File: src/rtl/pocket_pad_conditioner.sv
// rtl/pocket_pad_conditioner.sv - per-pad button debounce, edge pulses and hot-plug clear
// Optional turbo gating built when POCKET_PAD_TURBO_EN is defined.
module pocket_pad_conditioner #(
  parameter int NUM_PADS       = 4,
  parameter int NUM_BUTTONS    = 16,
  parameter int DEBOUNCE_TICKS = 8,
  parameter int TURBO_TICKS    = 32
) (
  input  logic                            clk,
  input  logic                            reset_n,
  input  logic                            tick_i,
  input  logic [NUM_PADS*32-1:0]          key_i,
  input  logic [NUM_PADS*NUM_BUTTONS-1:0] turbo_mask_i,
  output logic [NUM_PADS*32-1:0]          key_o,
  output logic [NUM_PADS*NUM_BUTTONS-1:0] press_o,
  output logic [NUM_PADS*NUM_BUTTONS-1:0] release_o,
  output logic [NUM_PADS-1:0]             changed_o
);

  localparam int CW = (DEBOUNCE_TICKS < 1) ? 1 : $clog2(DEBOUNCE_TICKS + 1);
  localparam logic [CW-1:0] CNT_LAST = (DEBOUNCE_TICKS < 1) ? '0 : CW'(DEBOUNCE_TICKS - 1);

  typedef logic [NUM_BUTTONS-1:0] btn_t;

  logic [NUM_PADS-1:0][3:0]                   r_type;
  btn_t [NUM_PADS-1:0]                        r_stable;
  logic [NUM_PADS-1:0][NUM_BUTTONS-1:0][CW-1:0] r_cnt;
  btn_t [NUM_PADS-1:0]                        r_press;
  btn_t [NUM_PADS-1:0]                        r_release;
  logic [NUM_PADS-1:0]                        r_changed;

  logic [NUM_PADS-1:0][3:0]                   w_type_in;
  logic [NUM_PADS-1:0]                        w_hot;
  btn_t [NUM_PADS-1:0]                        w_raw;
  btn_t [NUM_PADS-1:0]                        w_stable_nxt;
  logic [NUM_PADS-1:0][NUM_BUTTONS-1:0][CW-1:0] w_cnt_nxt;
  btn_t [NUM_PADS-1:0]                        w_press;
  btn_t [NUM_PADS-1:0]                        w_release;
  logic [NUM_PADS-1:0]                        w_changed;
  btn_t [NUM_PADS-1:0]                        w_btn;
  logic                                       w_unused_key;

  always_comb begin
    for (int p = 0; p < NUM_PADS; p++) begin
      w_type_in[p] = key_i[32*p+28 +: 4];
      w_raw[p]     = key_i[32*p +: NUM_BUTTONS];
      w_hot[p]     = (w_type_in[p] != r_type[p]);
    end
  end

  always_comb begin
    w_unused_key = 1'b0;
    for (int p = 0; p < NUM_PADS; p++) begin
      w_unused_key = w_unused_key ^ (^key_i[32*p+NUM_BUTTONS +: 28-NUM_BUTTONS]);
    end
  end

  // A type change or an absent controller forces the pad back to all-released.
  always_comb begin
    w_stable_nxt = r_stable;
    w_cnt_nxt    = r_cnt;
    w_press      = '0;
    w_release    = '0;
    w_changed    = '0;
    for (int p = 0; p < NUM_PADS; p++) begin
      for (int b = 0; b < NUM_BUTTONS; b++) begin
        if (w_hot[p] || (r_type[p] == 4'd0)) begin
          w_stable_nxt[p][b] = 1'b0;
          w_cnt_nxt[p][b]    = '0;
        end else if (DEBOUNCE_TICKS == 0) begin
          w_stable_nxt[p][b] = w_raw[p][b];
          w_cnt_nxt[p][b]    = '0;
        end else if (w_raw[p][b] == r_stable[p][b]) begin
          w_cnt_nxt[p][b] = '0;
        end else if (tick_i) begin
          if (r_cnt[p][b] == CNT_LAST) begin
            w_stable_nxt[p][b] = w_raw[p][b];
            w_cnt_nxt[p][b]    = '0;
          end else begin
            w_cnt_nxt[p][b] = r_cnt[p][b] + CW'(1);
          end
        end
      end
      w_press[p]   = w_stable_nxt[p] & ~r_stable[p] & ~{NUM_BUTTONS{w_hot[p]}};
      w_release[p] = ~w_stable_nxt[p] & r_stable[p] & ~{NUM_BUTTONS{w_hot[p]}};
      w_changed[p] = |(w_press[p] | w_release[p]);
    end
  end

  always_ff @(posedge clk or negedge reset_n) begin
    if (!reset_n) begin
      r_type    <= '0;
      r_stable  <= '0;
      r_cnt     <= '0;
      r_press   <= '0;
      r_release <= '0;
      r_changed <= '0;
    end else begin
      r_type    <= w_type_in;
      r_stable  <= w_stable_nxt;
      r_cnt     <= w_cnt_nxt;
      r_press   <= w_press;
      r_release <= w_release;
      r_changed <= w_changed;
    end
  end

`ifdef POCKET_PAD_TURBO_EN
  localparam int TW = (TURBO_TICKS <= 1) ? 1 : $clog2(TURBO_TICKS);
  localparam logic [TW-1:0] TCNT_LAST = TW'(TURBO_TICKS - 1);

  logic [NUM_PADS-1:0]          r_phase;
  logic [NUM_PADS-1:0][TW-1:0]  r_tcnt;
  btn_t [NUM_PADS-1:0]          w_mask;

  always_comb begin
    for (int p = 0; p < NUM_PADS; p++) begin
      w_mask[p] = turbo_mask_i[p*NUM_BUTTONS +: NUM_BUTTONS];
      w_btn[p]  = r_stable[p] & (~w_mask[p] | {NUM_BUTTONS{r_phase[p]}});
    end
  end

  // A fresh press on a gated button restarts the phase so it is seen high at once.
  always_ff @(posedge clk or negedge reset_n) begin
    if (!reset_n) begin
      r_phase <= '1;
      r_tcnt  <= '0;
    end else begin
      for (int p = 0; p < NUM_PADS; p++) begin
        if (w_hot[p] || (|(w_press[p] & w_mask[p]))) begin
          r_phase[p] <= 1'b1;
          r_tcnt[p]  <= '0;
        end else if (tick_i) begin
          if (r_tcnt[p] == TCNT_LAST) begin
            r_phase[p] <= ~r_phase[p];
            r_tcnt[p]  <= '0;
          end else begin
            r_tcnt[p] <= r_tcnt[p] + TW'(1);
          end
        end
      end
    end
  end
`else
  logic w_unused_mask;

  assign w_unused_mask = ^turbo_mask_i;

  always_comb begin
    w_btn = r_stable;
  end
`endif

  always_comb begin
    key_o = '0;
    for (int p = 0; p < NUM_PADS; p++) begin
      key_o[32*p+28 +: 4]         = r_type[p];
      key_o[32*p +: NUM_BUTTONS]  = w_btn[p];
    end
  end

  assign press_o   = r_press;
  assign release_o = r_release;
  assign changed_o = r_changed;

endmodule

File: config.mk
export PLATFORM = asap7
export DESIGN_NAME = pocket_pad_conditioner
export DESIGN_NICKNAME = d
export VERILOG_FILES = /design/src/rtl/pocket_pad_conditioner.sv
export SDC_FILE = /design/constraint.sdc
export NUM_CORES = 1
export LEC_CHECK = 0
export BUFFER_PORTS_ARGS = -buffer_cell BUFx2_ASAP7_75t_R
export CAP_MARGIN = 10
export CORE_MARGIN = 1.5
export CORE_UTILIZATION = 50
export CORNER = BC
export CTS_CLUSTER_SIZE = 12
export DETAILED_ROUTE_END_ITERATION = 8
export PLACE_DENSITY = 0.74
export REMOVE_ABC_BUFFERS = 1
export SETUP_SLACK_MARGIN = 50.0
export SLEW_MARGIN = 20
export SYNTH_ARGS = -nofsm -noshare
export SYNTH_HDL_FRONTEND = slang
export SYNTH_SLANG_ARGS = --single-unit
File: constraint.sdc
# times in ps, capacitances in fF
create_clock -name clk -period 330 [get_ports clk]
set_clock_uncertainty 20 [all_clocks]
set_input_delay 33 -clock clk [delete_from_list [all_inputs] [get_ports clk]]
set_output_delay 33 -clock clk [all_outputs]
set_load 3 [all_outputs]
File: asap7_excerpts/config.mk
# Excerpt of asap7/config.mk
# A value set with ?= is a default, which the design's own settings replace.
export DONT_USE_CELLS          = *x1p*_ASAP7* *xp*_ASAP7*
export DONT_USE_CELLS          += SDF* ICG*
export PLACE_DENSITY ?= 0.60
export MIN_ROUTING_LAYER       ?= M2
export MIN_CLK_ROUTING_LAYER   ?= M4
export MAX_ROUTING_LAYER       ?= M7
File: asap7_excerpts/tech.lef
# Excerpt of asap7/lef/asap7_tech_1x_201209.lef
LAYER M1
  TYPE ROUTING ;
  DIRECTION VERTICAL ;
  PITCH 0.036 ;
  WIDTH 0.018 ;
END M1
LAYER M2
  TYPE ROUTING ;
  DIRECTION HORIZONTAL ;
  WIDTH 0.018 ;
  PITCH 0.045 0.036 ;
END M2
LAYER M3
  TYPE ROUTING ;
  DIRECTION VERTICAL ;
  PITCH 0.036 ;
  WIDTH 0.018 ;
END M3
LAYER M4
  TYPE ROUTING ;
  DIRECTION HORIZONTAL ;
  PITCH 0.048 ;
  WIDTH 0.024 ;
END M4
LAYER M5
  TYPE ROUTING ;
  DIRECTION VERTICAL ;
  PITCH 0.048 ;
  WIDTH 0.024 ;
END M5
LAYER M6
  TYPE ROUTING ;
  DIRECTION HORIZONTAL ;
  PITCH 0.064 ;
  WIDTH 0.032 ;
END M6
LAYER M7
  TYPE ROUTING ;
  DIRECTION VERTICAL ;
  PITCH 0.064 ;
  WIDTH 0.032 ;
  TYPE ROUTING ;
  DIRECTION VERTICAL ;
END M7
# Excerpt of asap7/lef/asap7sc7p5t_28_R_1x_220121a.lef
SITE asap7sc7p5t
  CLASS CORE ;
  SIZE 0.054 BY 0.270 ;
END asap7sc7p5t
File: asap7_excerpts/setRC.tcl
# Excerpt of asap7/setRC.tcl
# Resistance in kohm and capacitance in fF, per um of wire. Final timing uses extracted values instead.
set_layer_rc -layer M2 -resistance 4.62311E-02 -capacitance 1.84542E-01
set_layer_rc -layer M3 -resistance 3.63251E-02 -capacitance 1.53955E-01
set_layer_rc -layer M4 -resistance 2.03083E-02 -capacitance 1.89434E-01
set_layer_rc -layer M5 -resistance 1.93005E-02 -capacitance 1.71593E-01
set_layer_rc -layer M6 -resistance 1.18619E-02 -capacitance 1.76146E-01
set_layer_rc -layer M7 -resistance 1.25311E-02 -capacitance 1.47030E-01
set_wire_rc -signal -resistance 3.23151E-02 -capacitance 1.73323E-01
set_wire_rc -clock -resistance 5.13971E-02 -capacitance 1.44549E-01
File: asap7_excerpts/cells.lib
/* Excerpt of the cell library that the flow read, with its values unchanged. It holds, for a
   selection of cell families, the type with the most instances after synthesis (run 1). It also
   covers part of the worst setup path after synthesis (run 1). Delay tables are given for some arcs
   of that path, cut to the rows and columns near its slews and loads. Where several tables fit an
   arc's edges, the slowest sets its delay; tables that set no delay on this path are left out. The
   other tables are samples, cut to their first index points. Units and nominal conditions, the same
   in each file, are given once. Everything else is left out. */
/* asap7/lib/NLDM/asap7sc7p5t_INVBUF_RVT_FF_nldm_220122.lib.gz */
library (asap7sc7p5t_INVBUF_RVT_FF_nldm_211120) {
  delay_model : table_lookup;
  capacitive_load_unit (1,ff);
  leakage_power_unit : "1pW";
  time_unit : "1ps";
  voltage_unit : "1V";
  input_threshold_pct_fall : 50;
  input_threshold_pct_rise : 50;
  nom_temperature : 0;
  nom_voltage : 0.77;
  output_threshold_pct_fall : 50;
  output_threshold_pct_rise : 50;
  slew_lower_threshold_pct_fall : 10;
  slew_lower_threshold_pct_rise : 10;
  slew_upper_threshold_pct_fall : 90;
  slew_upper_threshold_pct_rise : 90;
  operating_conditions (PVT_0P77V_0C) {
    process : 1;
    temperature : 0;
    voltage : 0.77;
  }
  lu_table_template (delay_template_7x7_x1) {
    variable_1 : input_net_transition;
    variable_2 : total_output_net_capacitance;
  }
  cell (BUFx2_ASAP7_75t_R) {
    area : 0.0729;
    leakage_power () {
      value : 86.9786;
    }
    pin (Y) {
      direction : output;
      function : "A";
      max_capacitance : 92.16;
    }
    pin (A) {
      direction : input;
      capacitance : 0.577042;
      rise_capacitance : 0.577042;
      fall_capacitance : 0.576706;
    }
  }
  cell (BUFx6f_ASAP7_75t_R) {
    area : 0.1458;
    pin (Y) {
      direction : output;
      function : "A";
      max_capacitance : 184.32;
      timing () {
        related_pin : "A";
        timing_sense : positive_unate;
        timing_type : combinational;
        cell_fall (delay_template_7x7_x1) {
          index_1 ("5, 10, 20, 40");
          index_2 ("2.88, 5.76, 11.52");
          values ( \
            "11.6621, 13.293, 16.0337", \
            "13.3651, 14.9841, 17.745", \
            "16.4406, 18.0847, 20.795", \
            "20.8547, 22.59, 25.426" \
          );
        }
      }
    }
    pin (A) {
      direction : input;
      capacitance : 1.33316;
      rise_capacitance : 1.33316;
      fall_capacitance : 1.32962;
    }
  }
  cell (INVx1_ASAP7_75t_R) {
    area : 0.04374;
    leakage_power () {
      value : 32.6162;
    }
    pin (Y) {
      direction : output;
      function : "!A";
      max_capacitance : 46.08;
    }
    pin (A) {
      direction : input;
      capacitance : 0.683716;
      rise_capacitance : 0.683678;
      fall_capacitance : 0.683716;
    }
  }
}
/* asap7/lib/NLDM/asap7sc7p5t_OA_RVT_FF_nldm_211120.lib.gz */
library (asap7sc7p5t_OA_RVT_FF_nldm_211120) {
  lu_table_template (delay_template_7x7_x1) {
    variable_1 : input_net_transition;
    variable_2 : total_output_net_capacitance;
  }
  cell (OA211x2_ASAP7_75t_R) {
    area : 0.11664;
    pin (Y) {
      direction : output;
      function : "(A1 * B * C) + (A2 * B * C)";
      max_capacitance : 92.16;
      timing () {
        related_pin : "A1";
        timing_sense : positive_unate;
        timing_type : combinational;
        cell_fall (delay_template_7x7_x1) {
          index_1 ("10, 20, 40");
          index_2 ("1.44, 2.88");
          values ( \
            "23.382, 26.1797", \
            "25.5373, 28.3181", \
            "29.6306, 32.4652" \
          );
        }
      }
    }
    pin (A1) {
      direction : input;
      capacitance : 0.541166;
      rise_capacitance : 0.536639;
      fall_capacitance : 0.541166;
    }
    pin (A2) {
      direction : input;
      capacitance : 0.570419;
      rise_capacitance : 0.570067;
      fall_capacitance : 0.570419;
    }
    pin (B) {
      direction : input;
      capacitance : 0.437017;
      rise_capacitance : 0.437017;
      fall_capacitance : 0.430291;
    }
    pin (C) {
      direction : input;
      capacitance : 0.447261;
      rise_capacitance : 0.447261;
      fall_capacitance : 0.439142;
    }
  }
}
/* asap7/lib/NLDM/asap7sc7p5t_SIMPLE_RVT_FF_nldm_211120.lib.gz */
library (asap7sc7p5t_SIMPLE_RVT_FF_nldm_250407) {
  lu_table_template (delay_template_7x7) {
    variable_1 : input_net_transition;
    variable_2 : total_output_net_capacitance;
  }
  cell (AND3x1_ASAP7_75t_R) {
    area : 0.08748;
    cell_leakage_power : 64.4823;
    leakage_power () {
      value : 64.4823;
    }
    pin (Y) {
      direction : output;
      function : "(A * B * C)";
      max_capacitance : 46.08;
    }
    pin (A) {
      direction : input;
      capacitance : 0.653322;
      rise_capacitance : 0.652422;
      fall_capacitance : 0.653322;
    }
    pin (B) {
      direction : input;
      capacitance : 0.612447;
      rise_capacitance : 0.612447;
      fall_capacitance : 0.601276;
    }
    pin (C) {
      direction : input;
      capacitance : 0.645417;
      rise_capacitance : 0.645417;
      fall_capacitance : 0.633478;
    }
  }
  cell (OR4x1_ASAP7_75t_R) {
    area : 0.10206;
    pin (Y) {
      direction : output;
      function : "(A) + (B) + (C) + (D)";
      max_capacitance : 46.08;
      timing () {
        related_pin : "C";
        timing_sense : positive_unate;
        timing_type : combinational;
        cell_fall (delay_template_7x7) {
          index_1 ("5, 10, 20");
          index_2 ("0.72, 1.44, 2.88");
          values ( \
            "25.011, 27.8934, 32.5978", \
            "25.9044, 28.7735, 33.4832", \
            "27.6714, 30.5369, 35.2469" \
          );
        }
      }
    }
    pin (A) {
      direction : input;
      capacitance : 0.65693;
      rise_capacitance : 0.65693;
      fall_capacitance : 0.65538;
    }
    pin (B) {
      direction : input;
      capacitance : 0.613645;
      rise_capacitance : 0.602144;
      fall_capacitance : 0.613645;
    }
    pin (C) {
      direction : input;
      capacitance : 0.612334;
      rise_capacitance : 0.599666;
      fall_capacitance : 0.612334;
    }
    pin (D) {
      direction : input;
      capacitance : 0.630443;
      rise_capacitance : 0.61667;
      fall_capacitance : 0.630443;
    }
  }
  cell (XNOR2x1_ASAP7_75t_R) {
    area : 0.17496;
    pin (Y) {
      direction : output;
      function : "(A * B) + (!A * !B)";
      max_capacitance : 46.08;
      timing () {
        related_pin : "B";
        timing_sense : positive_unate;
        timing_type : combinational;
        when : "A";
        cell_fall (delay_template_7x7) {
          index_1 ("10, 20, 40, 80");
          index_2 ("0.72, 1.44, 2.88");
          values ( \
            "14.4769, 16.2106, 19.374", \
            "17.4439, 19.1772, 22.3421", \
            "21.6984, 23.4853, 26.6843", \
            "27.6138, 29.4802, 32.7527" \
          );
        }
      }
    }
    pin (A) {
      direction : input;
      capacitance : 1.68122;
      rise_capacitance : 1.63658;
      fall_capacitance : 1.68122;
    }
    pin (B) {
      direction : input;
      capacitance : 1.69924;
      rise_capacitance : 1.68495;
      fall_capacitance : 1.69924;
    }
  }
  cell (XNOR2x2_ASAP7_75t_R) {
    area : 0.16038;
    cell_leakage_power : 154.365;
    leakage_power () {
      value : 154.365;
    }
    pin (Y) {
      direction : output;
      function : "(A * B) + (!A * !B)";
      max_capacitance : 92.16;
    }
    pin (A) {
      direction : input;
      capacitance : 1.08224;
      rise_capacitance : 1.07583;
      fall_capacitance : 1.08224;
    }
    pin (B) {
      direction : input;
      capacitance : 1.01434;
      rise_capacitance : 1.01434;
      fall_capacitance : 0.918217;
    }
  }
}
/* asap7/lib/NLDM/asap7sc7p5t_SEQ_RVT_FF_nldm_220123.lib */
library (asap7sc7p5t_SEQ_RVT_FF_nldm_220123) {
  lu_table_template (delay_template_7x7) {
    variable_1 : input_net_transition;
    variable_2 : total_output_net_capacitance;
  }
  power_lut_template (passive_power_template_7x1) {
    variable_1 : input_transition_time;
  }
  cell (DFFASRHQNx1_ASAP7_75t_R) {
    area : 0.37908;
    leakage_power () {
      value : 190.671;
    }
    pin (QN) {
      direction : output;
      function : "IQN";
      max_capacitance : 46.08;
      timing () {
        related_pin : "CLK";
        timing_sense : non_unate;
        timing_type : rising_edge;
        cell_fall (delay_template_7x7) {
          index_1 ("5, 10");
          index_2 ("2.88, 5.76");
          values ( \
            "46.7566, 56.3899", \
            "48.2945, 57.9249" \
          );
        }
      }
    }
    pin (CLK) {
      direction : input;
      capacitance : 0.503152;
      rise_capacitance : 0.503152;
      fall_capacitance : 0.502958;
      internal_power () {
        when : "(!D * !RESETN * !SETN * !QN)";
        rise_power (passive_power_template_7x1) {
          index_1 ("5, 10");
          values ( \
            "0.3345, 0.32966" \
          );
        }
      }
    }
    pin (D) {
      direction : input;
      capacitance : 0.623429;
      rise_capacitance : 0.623429;
      fall_capacitance : 0.620511;
    }
    pin (RESETN) {
      direction : input;
      capacitance : 0.802909;
      rise_capacitance : 0.802909;
      fall_capacitance : 0.800303;
    }
    pin (SETN) {
      direction : input;
      capacitance : 1.16446;
      rise_capacitance : 1.16211;
      fall_capacitance : 1.16446;
    }
    ff (IQN,IQNN) {
      clear : "!SETN";
      clocked_on : "CLK";
      next_state : "!D";
      preset : "!RESETN";
    }
  }
}
Use of the excerpt's cells after synthesis (run 1).
Cells by type: DFFASRHQNx1 (count 468, total area 177.409 sq um); INVx1 (count 344, total area 15.047 sq um); AND3x1 (count 231, total area 20.208 sq um); XNOR2x2 (count 129, total area 20.689 sq um); BUFx2 (count 127, total area 9.258 sq um); OA211x2 (count 65, total area 7.582 sq um); OR4x1 (count 37, total area 3.776 sq um); XNOR2x1 (count 4, total area 0.700 sq um); BUFx6f (count 1, total area 0.146 sq um); types not in the excerpt (27) (count 729, total area 76.676 sq um); all cells (count 2135, total area 331.491 sq um).

Worst setup path after synthesis (run 1), arc by arc. No wires, ideal clock.

Path type: register to register. Launch clock arrival: 0.0 ps.

Arc by arc: DFFASRHQNx1 (arc CLK->QN, edges rise->fall, input transition 0.0 ps, load capacitance 4.50 fF, cell delay 50.7 ps); XNOR2x1 (arc B->Y, edges fall->fall, input transition 34.5 ps, load capacitance 0.63 fF, cell delay 20.3 ps); OR4x1 (arc D->Y, edges fall->fall, input transition 11.8 ps, load capacitance 2.69 fF, cell delay 33.5 ps); BUFx6f (arc A->Y, edges fall->fall, input transition 19.8 ps, load capacitance 9.97 fF, cell delay 20.0 ps); OR3x1 (arc C->Y, edges fall->fall, input transition 12.2 ps, load capacitance 2.86 fF, cell delay 27.8 ps); OA211x2 (arc A1->Y, edges fall->fall, input transition 19.6 ps, load capacitance 0.69 fF, cell delay 24.0 ps); BUFx3 (arc A->Y, edges fall->fall, input transition 9.4 ps, load capacitance 1.23 fF, cell delay 13.4 ps); OR4x1 (arc C->Y, edges fall->fall, input transition 5.6 ps, load capacitance 0.63 fF, cell delay 24.8 ps); OR4x1 (arc D->Y, edges fall->fall, input transition 9.4 ps, load capacitance 0.57 fF, cell delay 25.6 ps); OR5x1 (arc A->Y, edges fall->fall, input transition 9.1 ps, load capacitance 0.62 fF, cell delay 25.2 ps).

Arrival time: 265.1 ps. Data required time: 303.7 ps. Slack: 38.6 ps.

==> flow_results.org, run 1 <==
** Outcome
- The run finished with clean final reports.

** Min path
- Type of the worst min-delay path :: in2async

** Clock tree
- Counting along the longest clock path gives a buffer depth of 3.
- H-tree depth :: 2
- CTS saw 468 sinks.
- Clock tree synthesis inserted a total of 44 buffers.
- Insertion delay of the later-clocked pin in the worst-skew pair :: 72 ps
- After clock tree synthesis, the clock-pin slew on the worst setup and hold paths is 10 ps.
- The cell sitting at the root of the clock tree is a BUFx8_ASAP7_75t_R.
- Clock tree from TritonCTS :: built

** STA
- The number of hold-slack violations in the final timing report was 0.
- Setup TNS :: 0 ps
- Max frequency :: 3440 MHz
- The max-slew violation count was 0.
- For the pin with the worst max-slew slack, the measured transition is 180 ps.
- Count of endpoints failing setup in the final report :: 0
- Setup repair after global routing could not meet its margin everywhere.
- In the finished design, the share of the clock period the worst path needs comes to 0.881.
- The smallest clock period supported by the final layout is computed as 291 ps.
- Headroom to the max-slew limit came out at 0.439.
- After layout, the worst setup slack is 39.2 ps.

** Setup path
- For the worst flop-to-flop path, the logic depth is 8.
- Worst path slowest cell :: DFFASRHQNx1_ASAP7_75t_R
- Family of cells with the greatest summed delay on the critical path :: simple AND/OR/NAND/NOR gates
- Along the worst path, the maximum fanout reaches 5.
- FF-to-FF setup slack :: 39 ps
- Critical path startpoint category :: flop
- Startpoint of the lowest-slack register-to-register path :: key_o[29]
- Walking the worst path, the cells encountered are XNOR2x1, OR4x1, BUFx3, OR3x2, OA211x2, OR4x1, OR4x1, OR5x1.
- Worst path bufs/invs :: 1
- The critical path runs through a total of 8 cells.
- Crit-path max cell delay :: 51 ps
- Kind of critical path :: reg2reg
- Launching instance or port of the critical path :: key_o[29]
- Worst R2R End :: changed_o[0]
- The most critical setup path has its endpoint at changed_o[0].
- Endpoint arrival time on the critical path :: 334 ps
- Element type at the critical path end :: flop
- At the worst endpoint, the required time is 373 ps.
- The cell that appears most often on the critical path is OR4x1_ASAP7_75t_R.

** Floorplanning
- During I/O placement, the number of pins put on the boundary was 455.
- Die outline width :: 28.7 um
- Placement row count :: 94
- Die height :: 28.7 um
- The initial utilization of the core area, before any placement, comes to 0.508.
- The floorplan step defined a die boundary enclosing 826 um2.
- Core area :: 652 um2

** Yosys
- Cells after synthesis :: 2,135
- Largest area contributor in the netlist :: DFFASRHQNx1_ASAP7_75t_R
- Average instance area after synthesis :: 0.155 um2
- Register bit count reported by yosys :: 468
- The share of synthesized area in the top cell type comes to 0.535.
- Synth area leaders :: DFFASRHQNx1_ASAP7_75t_R 54%, XNOR2x2_ASAP7_75t_R 6.2%, AND3x1_ASAP7_75t_R 6.1%, INVx1_ASAP7_75t_R 4.5%, AND2x2_ASAP7_75t_R 3.0%
- For this run, the register share of the synthesized area comes to 0.535.
- Yosys warning count :: 1
- Counting distinct cell types in the post-synthesis netlist gives 36.
- Cell Area, Synth :: 331 um2

** Routing
- Wire length reported by the detailed router :: 7640 um
- Wire length on M4 :: 906 um
- For this block, the initial DRC count from the detailed router was 555.
- Remaining antenna violation count after routing :: 0
- Overall via count from detail_route :: 24.5k
- First-pass iteration count of the detailed router :: 4
- Dividing the detail-routed via count by the number of cells gives 6.85.
- Summed over all nets, wire length on M3 after detailed routing comes to 3990 um.
- For this block, wires on M2 add up to 2470 um.
- Residual DRC count :: 0
- Mean routed wirelength per cell :: 2.13 um

** Flow run
- Across the run, the number of max-cap violations was 0.

** Power and ir drop
- Peak supply drop :: 0.00525 V
- Total power for the finished layout comes to 3.62 mW.
- For this design the static power due to leakage is 209 nW.
- Pwr Density :: 8490 nW/um2

** Finish
- From synthesis to final layout, the design area changed by 28.6%.
- End-of-flow core utilization :: 0.653
- In the final layout, flip-flops and latches occupy 177 um2.
- Of the cells placed in the final design, the portion with a size suffix greater than 1 is 0.378.
- Multi-input gate area :: 129 um2
- Number of nets in the layout :: 3,541
- 0 antenna diodes ended up in the layout.
- Fill cell total of the finished layout :: 2,820

** Placement
- Count of port buffers added during placement :: 294
- Placed wire-length estimate :: 5130 um
- Before CTS, the worst setup slack after placement is 28.1 ps.
- The congestion estimate from routability-driven global placement came to 0.567.

** GRT
- Grt total ovfl :: 0
- Via count of the first global-routing pass :: 23.3k
- For this run, the total global-route usage over all layers was measured as 0.107.
- First-pass GRT wire length :: 11,900 um
- Pin count of the biggest net entering global routing :: 79
[cells in the mapped netlist]
cell and instances:
OAI21x1_ASAP7_75t_R 66, BUFx2_ASAP7_75t_R 127, AND5x1_ASAP7_75t_R 33, INVx1_ASAP7_75t_R 344, NOR2x1_ASAP7_75t_R 78, OR4x1_ASAP7_75t_R 37, AND3x1_ASAP7_75t_R 231, XNOR2x2_ASAP7_75t_R 129
AO221x1_ASAP7_75t_R 1, TIELOx1_ASAP7_75t_R 1, AO33x2_ASAP7_75t_R 2, AO211x2_ASAP7_75t_R 1, AND4x1_ASAP7_75t_R 36, OA211x2_ASAP7_75t_R 65, OR5x1_ASAP7_75t_R 43, OR2x2_ASAP7_75t_R 49
XOR2x2_ASAP7_75t_R 41, BUFx3_ASAP7_75t_R 9, DFFASRHQNx1_ASAP7_75t_R 468, AO32x1_ASAP7_75t_R 2, AOI21x1_ASAP7_75t_R 6, XNOR2x1_ASAP7_75t_R 4, AO21x1_ASAP7_75t_R 20, NAND2x1_ASAP7_75t_R 61
TIEHIx1_ASAP7_75t_R 1, OAI22x1_ASAP7_75t_R 1, OA21x2_ASAP7_75t_R 18, AO22x1_ASAP7_75t_R 1, NAND2x2_ASAP7_75t_R 1, NOR2x2_ASAP7_75t_R 1, AOI211x1_ASAP7_75t_R 43, BUFx6f_ASAP7_75t_R 1
NOR3x1_ASAP7_75t_R 7, OR3x1_ASAP7_75t_R 94, AND2x2_ASAP7_75t_R 112, AND4x2_ASAP7_75t_R 1
[registers in the layout, summed over array words and instances (netlist names)]
signal and flops:
r_cnt 256, key_o 80, press_o 64, release_o 64
changed_o 4
[metrics by stage]
step                      hold slack, ps  std cells  area [um2]
after floorplan                    -3.90       2512         344
after global placement              15.8       3093         378
after detailed placement            16.1       3093         378
after CTS                         0.0679       3556         424
after global routing               0.176       3581         426
final                               1.52       3581         426
[worst min path at each step]
stage | start | end | slack [ps] | depth (start not counted)
global placement | key_i[127] | key_o[127] | 16 | 1
floorplan | reset_n | changed_o[0] | -4 | 0
global route | reset_n | press_o[36] | 0.2 | 5
CTS | key_i[31] | key_o[31] | 0.07 | 6
finish | reset_n | press_o[36] | 2 | 5
detailed placement | key_i[127] | key_o[127] | 16 | 1
[metal layers]
layer  GRT usage  up-vias  share of wire
M1             -     8878              -
M2         0.236    13500           0.32
M3         0.235     1830           0.52
M4        0.0290      317           0.12
M5        0.0246        0          0.036
M6             0        0              0
M7             0        -              0
[cells in the final DEF (no fill, tap or decap), types with 6 or more instances in the layout]
master                   count
TIELOx1_ASAP7_75t_R         48
AND3x1_ASAP7_75t_R         230
AOI21x1_ASAP7_75t_R          6
NAND2x1_ASAP7_75t_R         60
BUFx3_ASAP7_75t_R           82
OA211x2_ASAP7_75t_R         65
BUFx2_ASAP7_75t_R          672
NOR2x1_ASAP7_75t_R          78
OR3x1_ASAP7_75t_R           93
AOI211x1_ASAP7_75t_R        43
TIEHIx1_ASAP7_75t_R        468
AND4x1_ASAP7_75t_R          33
OAI21x1_ASAP7_75t_R         66
INVx1_ASAP7_75t_R          343
BUFx6f_ASAP7_75t_R          20
NOR3x1_ASAP7_75t_R           6
OA21x2_ASAP7_75t_R          18
XNOR2x2_ASAP7_75t_R        129
AND2x2_ASAP7_75t_R         110
BUFx8_ASAP7_75t_R            7
OR2x2_ASAP7_75t_R           49
DFFASRHQNx1_ASAP7_75t_R    468
OR5x1_ASAP7_75t_R           41
AND5x1_ASAP7_75t_R          33
XOR2x2_ASAP7_75t_R          41
AO21x1_ASAP7_75t_R          20
OR4x1_ASAP7_75t_R           36
BUFx16f_ASAP7_75t_R         40
[layout make-up]
cell class / count / share of cell area
clock buffer: 45 / 0.0322
tie: 516 / 0.0530
timing repair buffer: 787 / 0.144
multi-input combinational: 1185 / 0.304
sequential: 468 / 0.416
tap: 236 / 0.0161
inverter: 344 / 0.0354
[where the power goes]
group	internal, mW	switching, mW
registers	1.19	0.0102
logic	0.202	0.258
clock network	1.17	0.793
total	2.56	1.06
[what timing repair did]
action                                  in CTS  in global routing
cloned                                       4                  2
pin swaps                                   15                 23
setup buffers                               34                 23
hold endpoints to repair                   552                  0
hold buffers                               380                  0
endpoints found under the setup margin       4                  4
[kinds of logic after synthesis]
family	after synthesis	share of synthesized area
xor+xnor	174	0.0844
other cells	2	0.000264
compound gates	226	0.0853
buf+inv	481	0.0761
flops	468	0.535
simple gates	784	0.219
[worst register-to-register path, stage by stage (launching register included)]
cell                     delay, ps
DFFASRHQNx1_ASAP7_75t_R         51
XNOR2x1_ASAP7_75t_R             20
OR4x1_ASAP7_75t_R               33
BUFx3_ASAP7_75t_R               18
OR3x2_ASAP7_75t_R               30
OA211x2_ASAP7_75t_R             27
OR4x1_ASAP7_75t_R               27
OR4x1_ASAP7_75t_R               28
OR5x1_ASAP7_75t_R               28
No activity file was read; power rests on OpenSTA's default activity.
==> run 2, diff against run 1 <==
==> constraint.sdc (replaced) <==
# times in ps, capacitances in fF
create_clock -name clk -period 330 [get_ports clk]
set_clock_uncertainty 20 [all_clocks]
set_input_delay 0 -clock clk [delete_from_list [all_inputs] [get_ports clk]]
set_output_delay 0 -clock clk [all_outputs]
set_load 3 [all_outputs]
==> flow_results.org, run 2 (synthesis gave the netlist of run 1 again) <==
** Outcome
- Result of the run :: complete, no violations (unchanged)

** Setup path
- The slowest library cell on the worst path is DFFASRHQNx1_ASAP7_75t_R (unchanged).
- Launching instance or port of the critical path :: key_o[29] (unchanged)
- The slack of the worst reg-to-reg path came to 44 ps (was 39 ps).
- Crit-path max cell delay :: 52 ps (was 51 ps)
- The critical path data required time came to 374 ps (was 373 ps).
- Element type at the critical path end :: flop (unchanged)
- Cell mode on critical path :: OR4x1_ASAP7_75t_R (unchanged)
- The maximum fanout count along the critical path came to 19 (was 5).
- Kind of critical path :: reg2reg (unchanged)
- Ordered cell list for the critical path :: XOR2x2, NAND2x1, NOR3x1, BUFx4f, AND5x1, OR4x1, OR4x1, OR5x1 (was XNOR2x1, OR4x1, BUFx3, OR3x2, OA211x2, OR4x1, OR4x1, OR5x1)
- Endpoint arrival time on the critical path :: 330 ps (was 334 ps)
- The reg-to-reg critical path startpoint is key_o[29] (unchanged).
- The kind of start point of the critical path is a flop (unchanged).
- The path depth of the worst reg2reg path came to 8 (unchanged).

** Finish
- The final net count came to 3,793 (was 3,541).
- The area added between synthesis and finish came to 33.9% (was 28.6%).
- Number of flip-flops in the largest register :: 256 (unchanged)
- Area occupied by registers :: 177 um2 (unchanged)
- Leading cell types in the layout, fill and taps excluded :: 948 x BUFx2_ASAP7_75t_R, 468 x DFFASRHQNx1_ASAP7_75t_R, 468 x TIEHIx1_ASAP7_75t_R, 343 x INVx1_ASAP7_75t_R, 231 x AND3x1_ASAP7_75t_R (was 672 x BUFx2_ASAP7_75t_R, 468 x DFFASRHQNx1_ASAP7_75t_R, 468 x TIEHIx1_ASAP7_75t_R, 343 x INVx1_ASAP7_75t_R, 230 x AND3x1_ASAP7_75t_R)
- The final antenna diode count came to 0 (unchanged).
- The area taken by multi-input logic gates came to 129 um2 (unchanged).
- The utilization of the core after routing was 0.680 (was 0.653).
- The number of filler instances in the final layout is 2,710 (was 2,820).
- The leading cell type in the layout, fill and taps excluded was BUFx2_ASAP7_75t_R (unchanged).
- Fraction of layout instances using a drive strength above 1 :: 0.421 (was 0.378)
- The top register by number of flip-flops is r_cnt (unchanged).

** Clock tree
- Insertion delay of the later-clocked pin in the worst-skew pair :: 74 ps (was 72 ps)
- The root buffer cell was BUFx8_ASAP7_75t_R (unchanged).
- The clock-pin slew reported for the worst setup and hold paths after clock tree synthesis is 10 ps (about the same).
- Clock buffers created by TritonCTS :: 44 (unchanged)
- CTS sink cnt :: 468 (unchanged)
- Clock tree from TritonCTS :: built (unchanged)
- Worst-case clock buffer depth :: 3 (unchanged)
- H-tree depth :: 2 (unchanged)

** Routing
- Via/cell ratio :: 6.78 (was 6.85)
- Remaining antenna violation count after routing :: 0 (unchanged)
- The iteration-0 DRC count of the detailed router came to 606 (was 555).
- Residual DRC count :: 0 (unchanged)
- Overall via count from detail_route :: 26.0k (was 24.5k)
- Mean routed wirelength per cell :: 2.12 um (was 2.13 um)
- First-pass iteration count of the detailed router :: 6 (was 4)
- Wire length reported by the detailed router :: 8110 um (was 7640 um)

** Placement
- Worst slack, placed :: 28.0 ps (was 28.1 ps)
- Placer congestion estimate :: 0.571 (was 0.567)
- The number of buffer cells added on primary ports came to 294 (unchanged).
- The final HPWL from detailed placement came to 5140 um (was 5130 um).

** STA
- The worst setup slack after layout came to 44.2 ps (was 39.2 ps).
- The maximum clock rate came to 3500 MHz (was 3440 MHz).
- Setup repair after global routing missed its margin :: true (unchanged)
- The headroom to the max-slew limit came to 0.577 (was 0.439).
- The number of hold-slack violations in the final timing report is 0 (unchanged).
- Pin slew with the least headroom to its limit :: 135 ps (was 180 ps)
- The max-slew violation count was 0 (unchanged).
- The total of endpoints with negative setup slack in the final report was 0 (unchanged).
- The clock period minus worst slack came to 286 ps (was 291 ps).
- Post-route fraction of the period consumed by the critical path :: 0.866 (was 0.881)

** Floorplanning
- The initial core utilization is 0.508 (unchanged).
- The die outline area is 826 um2 (unchanged).
- The placement row count is 94 (unchanged).
- Die height :: 28.7 um (unchanged)
- Die outline width :: 28.7 um (unchanged)
- Number of primary I/O pins :: 455 (unchanged)
- The area of the core came to 652 um2 (unchanged).

** Min path
- Depth of the worst hold-timing path :: 8
- Origin of the worst min-delay path :: key_i[14]
- Type of the worst min-delay path :: in2reg (was in2async)

** GRT
- Pin count of the biggest net entering global routing :: 71 (was 79)
- Grt total ovfl :: 0 (unchanged)
- The number of global-route vias before repair was 24.7k (was 23.3k).
- GR Util All Layers :: 0.114 (was 0.107)
- The global-route wire length before repair was 12,600 um (was 11,900 um).

** Power and ir drop
- Total leakage power :: 220 nW (was 209 nW)
- The areal power density over the cells came to 8290 nW/um2 (was 8490 nW/um2).
- Peak supply drop :: 0.00462 V (was 0.00525 V)

** Flow run
- The number of max-cap violations was 0 (unchanged).
run 2: critical path: cells and delay by family (launching register included):
family | cells | cell delay [ps]
simple gates | 6 | 149
flops | 1 | 52
xor+xnor | 1 | 26
buf+inv | 1 | 24
run 2: metrics by stage:
| stage | TNS [ps] | cell area (um2) | total power, mW | hold WS (ps) | std cells |
|---|---|---|---|---|---|
| finish | 0 | 444 | 3.68 | 6.04 | 3833 |
| global route | 0 | 444 | 3.77 | 2.54 | 3833 |
| CTS | 0 | 440 | 3.66 | -22.3 | 3798 |
| detailed placement | 0 | 377 | 1.56 | -16.8 | 3090 |
| floorplan | -55580 | 344 | 1.42 | -36.9 | 2512 |
| global placement | 0 | 377 | 1.55 | -17.1 | 3090 |
run 2: power by group:
| group | total, mW | internal [mW] | switching [mW] |
|---|---|---|---|
| logic | 0.510 | 0.238 | 0.272 |
| clock network | 1.97 | 1.17 | 0.803 |
| registers | 1.20 | 1.19 | 0.0104 |
| total | 3.68 | 2.59 | 1.08 |
run 2: final timing paths:
| kind | to |
|---|---|
| max reg2reg | changed_o[0] |
| min in group asynchronous | r_cnt[134] |
| min reg2reg | r_cnt[3] |
| max in group asynchronous | r_cnt[100] |
| max | changed_o[0] |
| min | key_o[14] |
run 2: timing repair:
| action | in CTS | in global routing |
|---|---|---|
| hold endpoints to repair | 936 | 19 |
| resized for setup | 15 | 4 |
| setup buffers | 26 | 11 |
| pin swaps | 18 | 8 |
| hold buffers | 634 | 21 |
| setup endpoints to repair | 4 | 4 |
| cloned | 3 | 1 |
run 2: layout make-up:
class	count	share of cell area
tie cells	516	0.0509
repair buffers	1038	0.178
clock buffers	45	0.0309
flip-flops and latches	468	0.400
multi-input cells	1186	0.292
well taps	236	0.0155
inverters	344	0.0340
run 2: per-layer routing:
metal	up-vias	wire length [um]	track usage
M1	9379	-	-
M2	14200	2550	0.249
M3	2050	4280	0.253
M4	308	1020	0.0289
M5	0	267	0.0243
M6	0	0	0
M7	-	0	0
==> run 3, diff against run 2 <==
ABC_AREA = 1   (was default)
PLACE_DENSITY = 0.73   (was 0.74)
==> flow_results.org, run 3 <==
** Floorplanning
- The initial core utilization was 0.507 (was 0.508).
- The die outline area came to 972 um2 (was 826 um2).
- Core area :: 782 um2 (was 652 um2)
- The number of top-level design ports was 455 (unchanged).
- Placement row count :: 103 (was 94)
- The y dimension of the die was 31.2 um (was 28.7 um).
- Die outline width :: 31.2 um (was 28.7 um)

** Clock tree
- The number of buffers added by the clock tree synthesis step was 44 (unchanged).
- The clock latency reported for the late side of the worst-skew pair is 74 ps (about the same).
- The CTS tree is built (unchanged).
- Clock slew at the register clock pins of the worst setup and hold paths :: 9 ps (was 10 ps)
- The clock sink count came to 468 (unchanged).
- H-tree depth :: 2 (unchanged)
- Worst-case clock buffer depth :: 3 (unchanged)
- The root buffer cell is BUFx8_ASAP7_75t_R (unchanged).

** Setup path
- Required time at the endpoint of the critical path :: 368 ps (was 374 ps)
- Startpoint of the lowest-slack register-to-register path :: key_o[93] (was key_o[29])
- The type of the setup path with the least slack is reg2reg (unchanged).
- The end point of the critical path is changed_o[2] (was changed_o[0]).
- The maximum fanout count along the critical path is 38 (was 19).
- The path depth of the worst reg2reg path was 11 (was 8).
- The kind of start point of the critical path is a flop (unchanged).
- The capturing point of the worst reg2reg path was changed_o[2] (was changed_o[0]).
- The endpoint class of the critical path was a flop (unchanged).
- The data arrival time of the critical path came to 318 ps (was 330 ps).
- The slack of the worst reg-to-reg path came to 50 ps (was 44 ps).
- The start point of the critical path was key_o[93] (was key_o[29]).

** Yosys
- Cell with the most instances after synthesis :: INVx1_ASAP7_75t_R (was DFFASRHQNx1_ASAP7_75t_R)
- Cell Area, Synth :: 397 um2 (was 331 um2)
- Largest area contributor in the netlist :: DFFASRHQNx1_ASAP7_75t_R (unchanged)
- Most instantiated cells after synthesis: 704 x INVx1_ASAP7_75t_R, 468 x DFFASRHQNx1_ASAP7_75t_R, 317 x NAND2x1_ASAP7_75t_R (was 468 x DFFASRHQNx1_ASAP7_75t_R, 344 x INVx1_ASAP7_75t_R, 231 x AND3x1_ASAP7_75t_R).
- Cells after synthesis :: 2,939 (was 2,135)
- Yosys warning count :: 1 (unchanged)
- The unique cell type count in the Yosys netlist came to 31 (was 36).
- The register area share after synthesis is 0.447 (was 0.535).
- The mean instance size in the synthesized netlist was 0.135 um2 (was 0.155 um2).
- Synth area leaders: DFFASRHQNx1_ASAP7_75t_R 45%, INVx1_ASAP7_75t_R 7.8%, NAND2x1_ASAP7_75t_R 7.0%, NOR2x1_ASAP7_75t_R 6.4%, OAI21x1_ASAP7_75t_R 4.5% (was DFFASRHQNx1_ASAP7_75t_R 54%, XNOR2x2_ASAP7_75t_R 6.2%, AND3x1_ASAP7_75t_R 6.1%, INVx1_ASAP7_75t_R 4.5%, AND2x2_ASAP7_75t_R 3.0%).
- The most common flop cell mapped by yosys is DFFASRHQNx1_ASAP7_75t_R (unchanged).
- The fraction of post-synthesis cell area in the top cell type by area was 0.447 (was 0.535).
- The total of flip-flops plus latches after synthesis is 468 (unchanged).
- Async set or reset register ratio after synthesis :: 1.00 (unchanged)

** Finish
- End-of-flow core utilization :: 0.651 (was 0.680)
- Leading cell types in the layout, fill and taps excluded: 1,033 x BUFx2_ASAP7_75t_R, 702 x INVx1_ASAP7_75t_R, 468 x DFFASRHQNx1_ASAP7_75t_R, 468 x TIEHIx1_ASAP7_75t_R, 317 x NAND2x1_ASAP7_75t_R (was 948 x BUFx2_ASAP7_75t_R, 468 x DFFASRHQNx1_ASAP7_75t_R, 468 x TIEHIx1_ASAP7_75t_R, 343 x INVx1_ASAP7_75t_R, 231 x AND3x1_ASAP7_75t_R).
- The number of filler instances in the final layout is 3,647 (was 2,710).
- Commonest non-fill, non-tap cell in the layout :: BUFx2_ASAP7_75t_R (unchanged)
- The final net count is 4,637 (was 3,793).
- Fraction of layout instances using a drive strength above 1 :: 0.341 (was 0.421)
- The top register by number of flip-flops is r_cnt (unchanged).
- The final antenna diode count was 0 (unchanged).
- Number of flip-flops in the largest register :: 256 (unchanged)
- The area added between synthesis and finish was 28.5% (was 33.9%).

** Placement
- The final HPWL from detailed placement is 5350 um (was 5140 um).
- Placer congestion estimate :: 0.563 (was 0.571)
- Count of port buffers added during placement :: 294 (unchanged)

** STA
- The part of the cycle the worst path needs was 0.848 (was 0.866).
- Slew headroom :: 0.389 (was 0.577)
- Count of endpoints failing setup in the final report :: 0 (unchanged)
- Final hold violation count :: 0 (unchanged)
- The max-slew violation count was 0 (unchanged).
- Final critical path time including I/O delays and setup :: 280 ps (was 286 ps)
- Max frequency :: 3570 MHz (was 3500 MHz)
- Hold Slack :: 5.27 ps (was 6.04 ps)
- Pin slew with the least headroom to its limit :: 196 ps (was 135 ps)
- Setup repair after global routing missed its margin :: true (unchanged)

** Routing
- Wire length on M4 :: 820 um (was 1020 um)
- Drt first-iter violations :: 508 (was 606)
- The number of nets with antenna violations after detailed routing was 0 (unchanged).
- Via/cell ratio :: 6.06 (was 6.78)
- Overall via count from detail_route :: 28.5k (was 26.0k)
- Routed M3 length :: 4200 um (was 4280 um)
- Wire length on M2 :: 2870 um (was 2550 um)
- First-pass iteration count of the detailed router :: 4 (was 6)
- The DRC violation count after routing came to 0 (unchanged).
- Wire length reported by the detailed router :: 8130 um (was 8110 um)
- The detailed-route wire length per cell is 1.73 um (was 2.12 um).

** Flow run
- The number of max-cap violations was 0 (unchanged).

** GRT
- The global-route wire length before repair was 13,100 um (was 12,600 um).
- Pin count of the biggest net entering global routing :: 135 (was 71)
- Via count of the first global-routing pass :: 27.2k (was 24.7k)
- GR Util All Layers :: 0.100 (was 0.114)
- The remaining global-route overflow came to 0 (unchanged).

** Outcome
- Result of the run: complete, no violations (unchanged).

** Power and ir drop
- The leakage power was 263 nW (was 220 nW).
- The areal power density over the cells came to 7750 nW/um2 (was 8290 nW/um2).
- Peak supply drop :: 0.00490 V (was 0.00462 V)

** Min path
- Type of the worst min-delay path :: in2reg (unchanged)
## run 3: changes by cell type in the layout (fill, tap and decap cells not counted), sizes merged, moves of 88 or more
| cell | previous run | this run |
|---|---|---|
| INV | 344 | 713 |
| OR3 | 94 | 0 |
| NOR2 | 80 | 297 |
| OAI21 | 66 | 154 |
| NAND2 | 62 | 330 |
| NAND3 | 0 | 111 |
## run 3: final cells by class
class	count	area (um2)	share of cell area
multi-input combinational	1621	176	0.345
clock buffer	46	14.0	0.0275
sequential	468	177	0.348
timing repair buffer	1078	80.5	0.158
inverter	713	31.4	0.0616
clock inverter	1	0.379	0.000744
tap	258	7.52	0.0148
tie	516	22.6	0.0443
## run 3: critical path, stage by stage (launching register included)
cell and delay (ps):
DFFASRHQNx1_ASAP7_75t_R 53, NAND2x1_ASAP7_75t_R 16, NOR3x2_ASAP7_75t_R 15, INVx2_ASAP7_75t_R 21
NAND2x1_ASAP7_75t_R 17, BUFx8_ASAP7_75t_R 34, OAI21x1_ASAP7_75t_R 14, NAND2x1_ASAP7_75t_R 16
NOR2x1_ASAP7_75t_R 12, NAND2x1_ASAP7_75t_R 12, NOR2x1_ASAP7_75t_R 9, NAND2x1_ASAP7_75t_R 10
## run 3: cell families (layout without fill, tap and decap cells)
| family | after synthesis | count (layout) | share of synthesized area |
|---|---|---|---|
| buf+inv | 848 | 1838 | 0.109 |
| compound gates | 338 | 338 | 0.0944 |
| xor+xnor | 116 | 116 | 0.0470 |
| other cells | 2 | 516 | 0.000220 |
| simple gates | 1167 | 1167 | 0.302 |
| flops | 468 | 468 | 0.447 |
## run 3: worst min path at each step
stage,depth (start not counted),slack [ps],start,end
2_1_floorplan,0,-37,reset_n,changed_o[0]
3_3_place_gp,1,-15,key_i[60],key_o[60]
3_5_place_dp,1,-15,key_i[62],key_o[62]
4_1_cts,7,0.2,reset_n,r_cnt[137]
5_1_grt,8,0.7,key_i[100],r_cnt[211]
6_report,8,5,key_i[37],r_cnt[85]
## run 3: metal layers
metal	GRT usage	vias to the layer above	share of wire
M1	-	11200	-
M2	0.226	15500	0.35
M3	0.219	1546	0.52
M4	0.0252	263	0.10
M5	0.0188	0	0.030
M6	0	0	0
M7	0	-	0
## run 3: report_power, final
part | internal, mW | total (mW) | switching, mW
clock network | 1.21 | 2.03 | 0.823
logic | 0.281 | 0.643 | 0.361
registers | 1.23 | 1.28 | 0.0427
total | 2.72 | 3.95 | 1.23
## run 3: stage by stage
step	worst slack, ps	std cells	area (um2)	setup TNS, ps	total power [mW]
3_3_place_gp	59.0	3909	441	0	1.80
2_1_floorplan	-32.4	3318	407	-347	1.65
6_report	50.2	4701	510	0	3.95
4_1_cts	52.6	4698	509	0	3.96
3_5_place_dp	56.5	3909	441	0	1.80
5_1_grt	42.3	4701	510	0	4.07
## run 3: what timing repair did
| item | in CTS | in global routing |
|---|---|---|
| endpoints found under the hold margin | 932 | 1 |
| endpoints found under the setup margin | 0 | 15 |
| hold buffers | 742 | 1 |
| setup buffers | 0 | 2 |
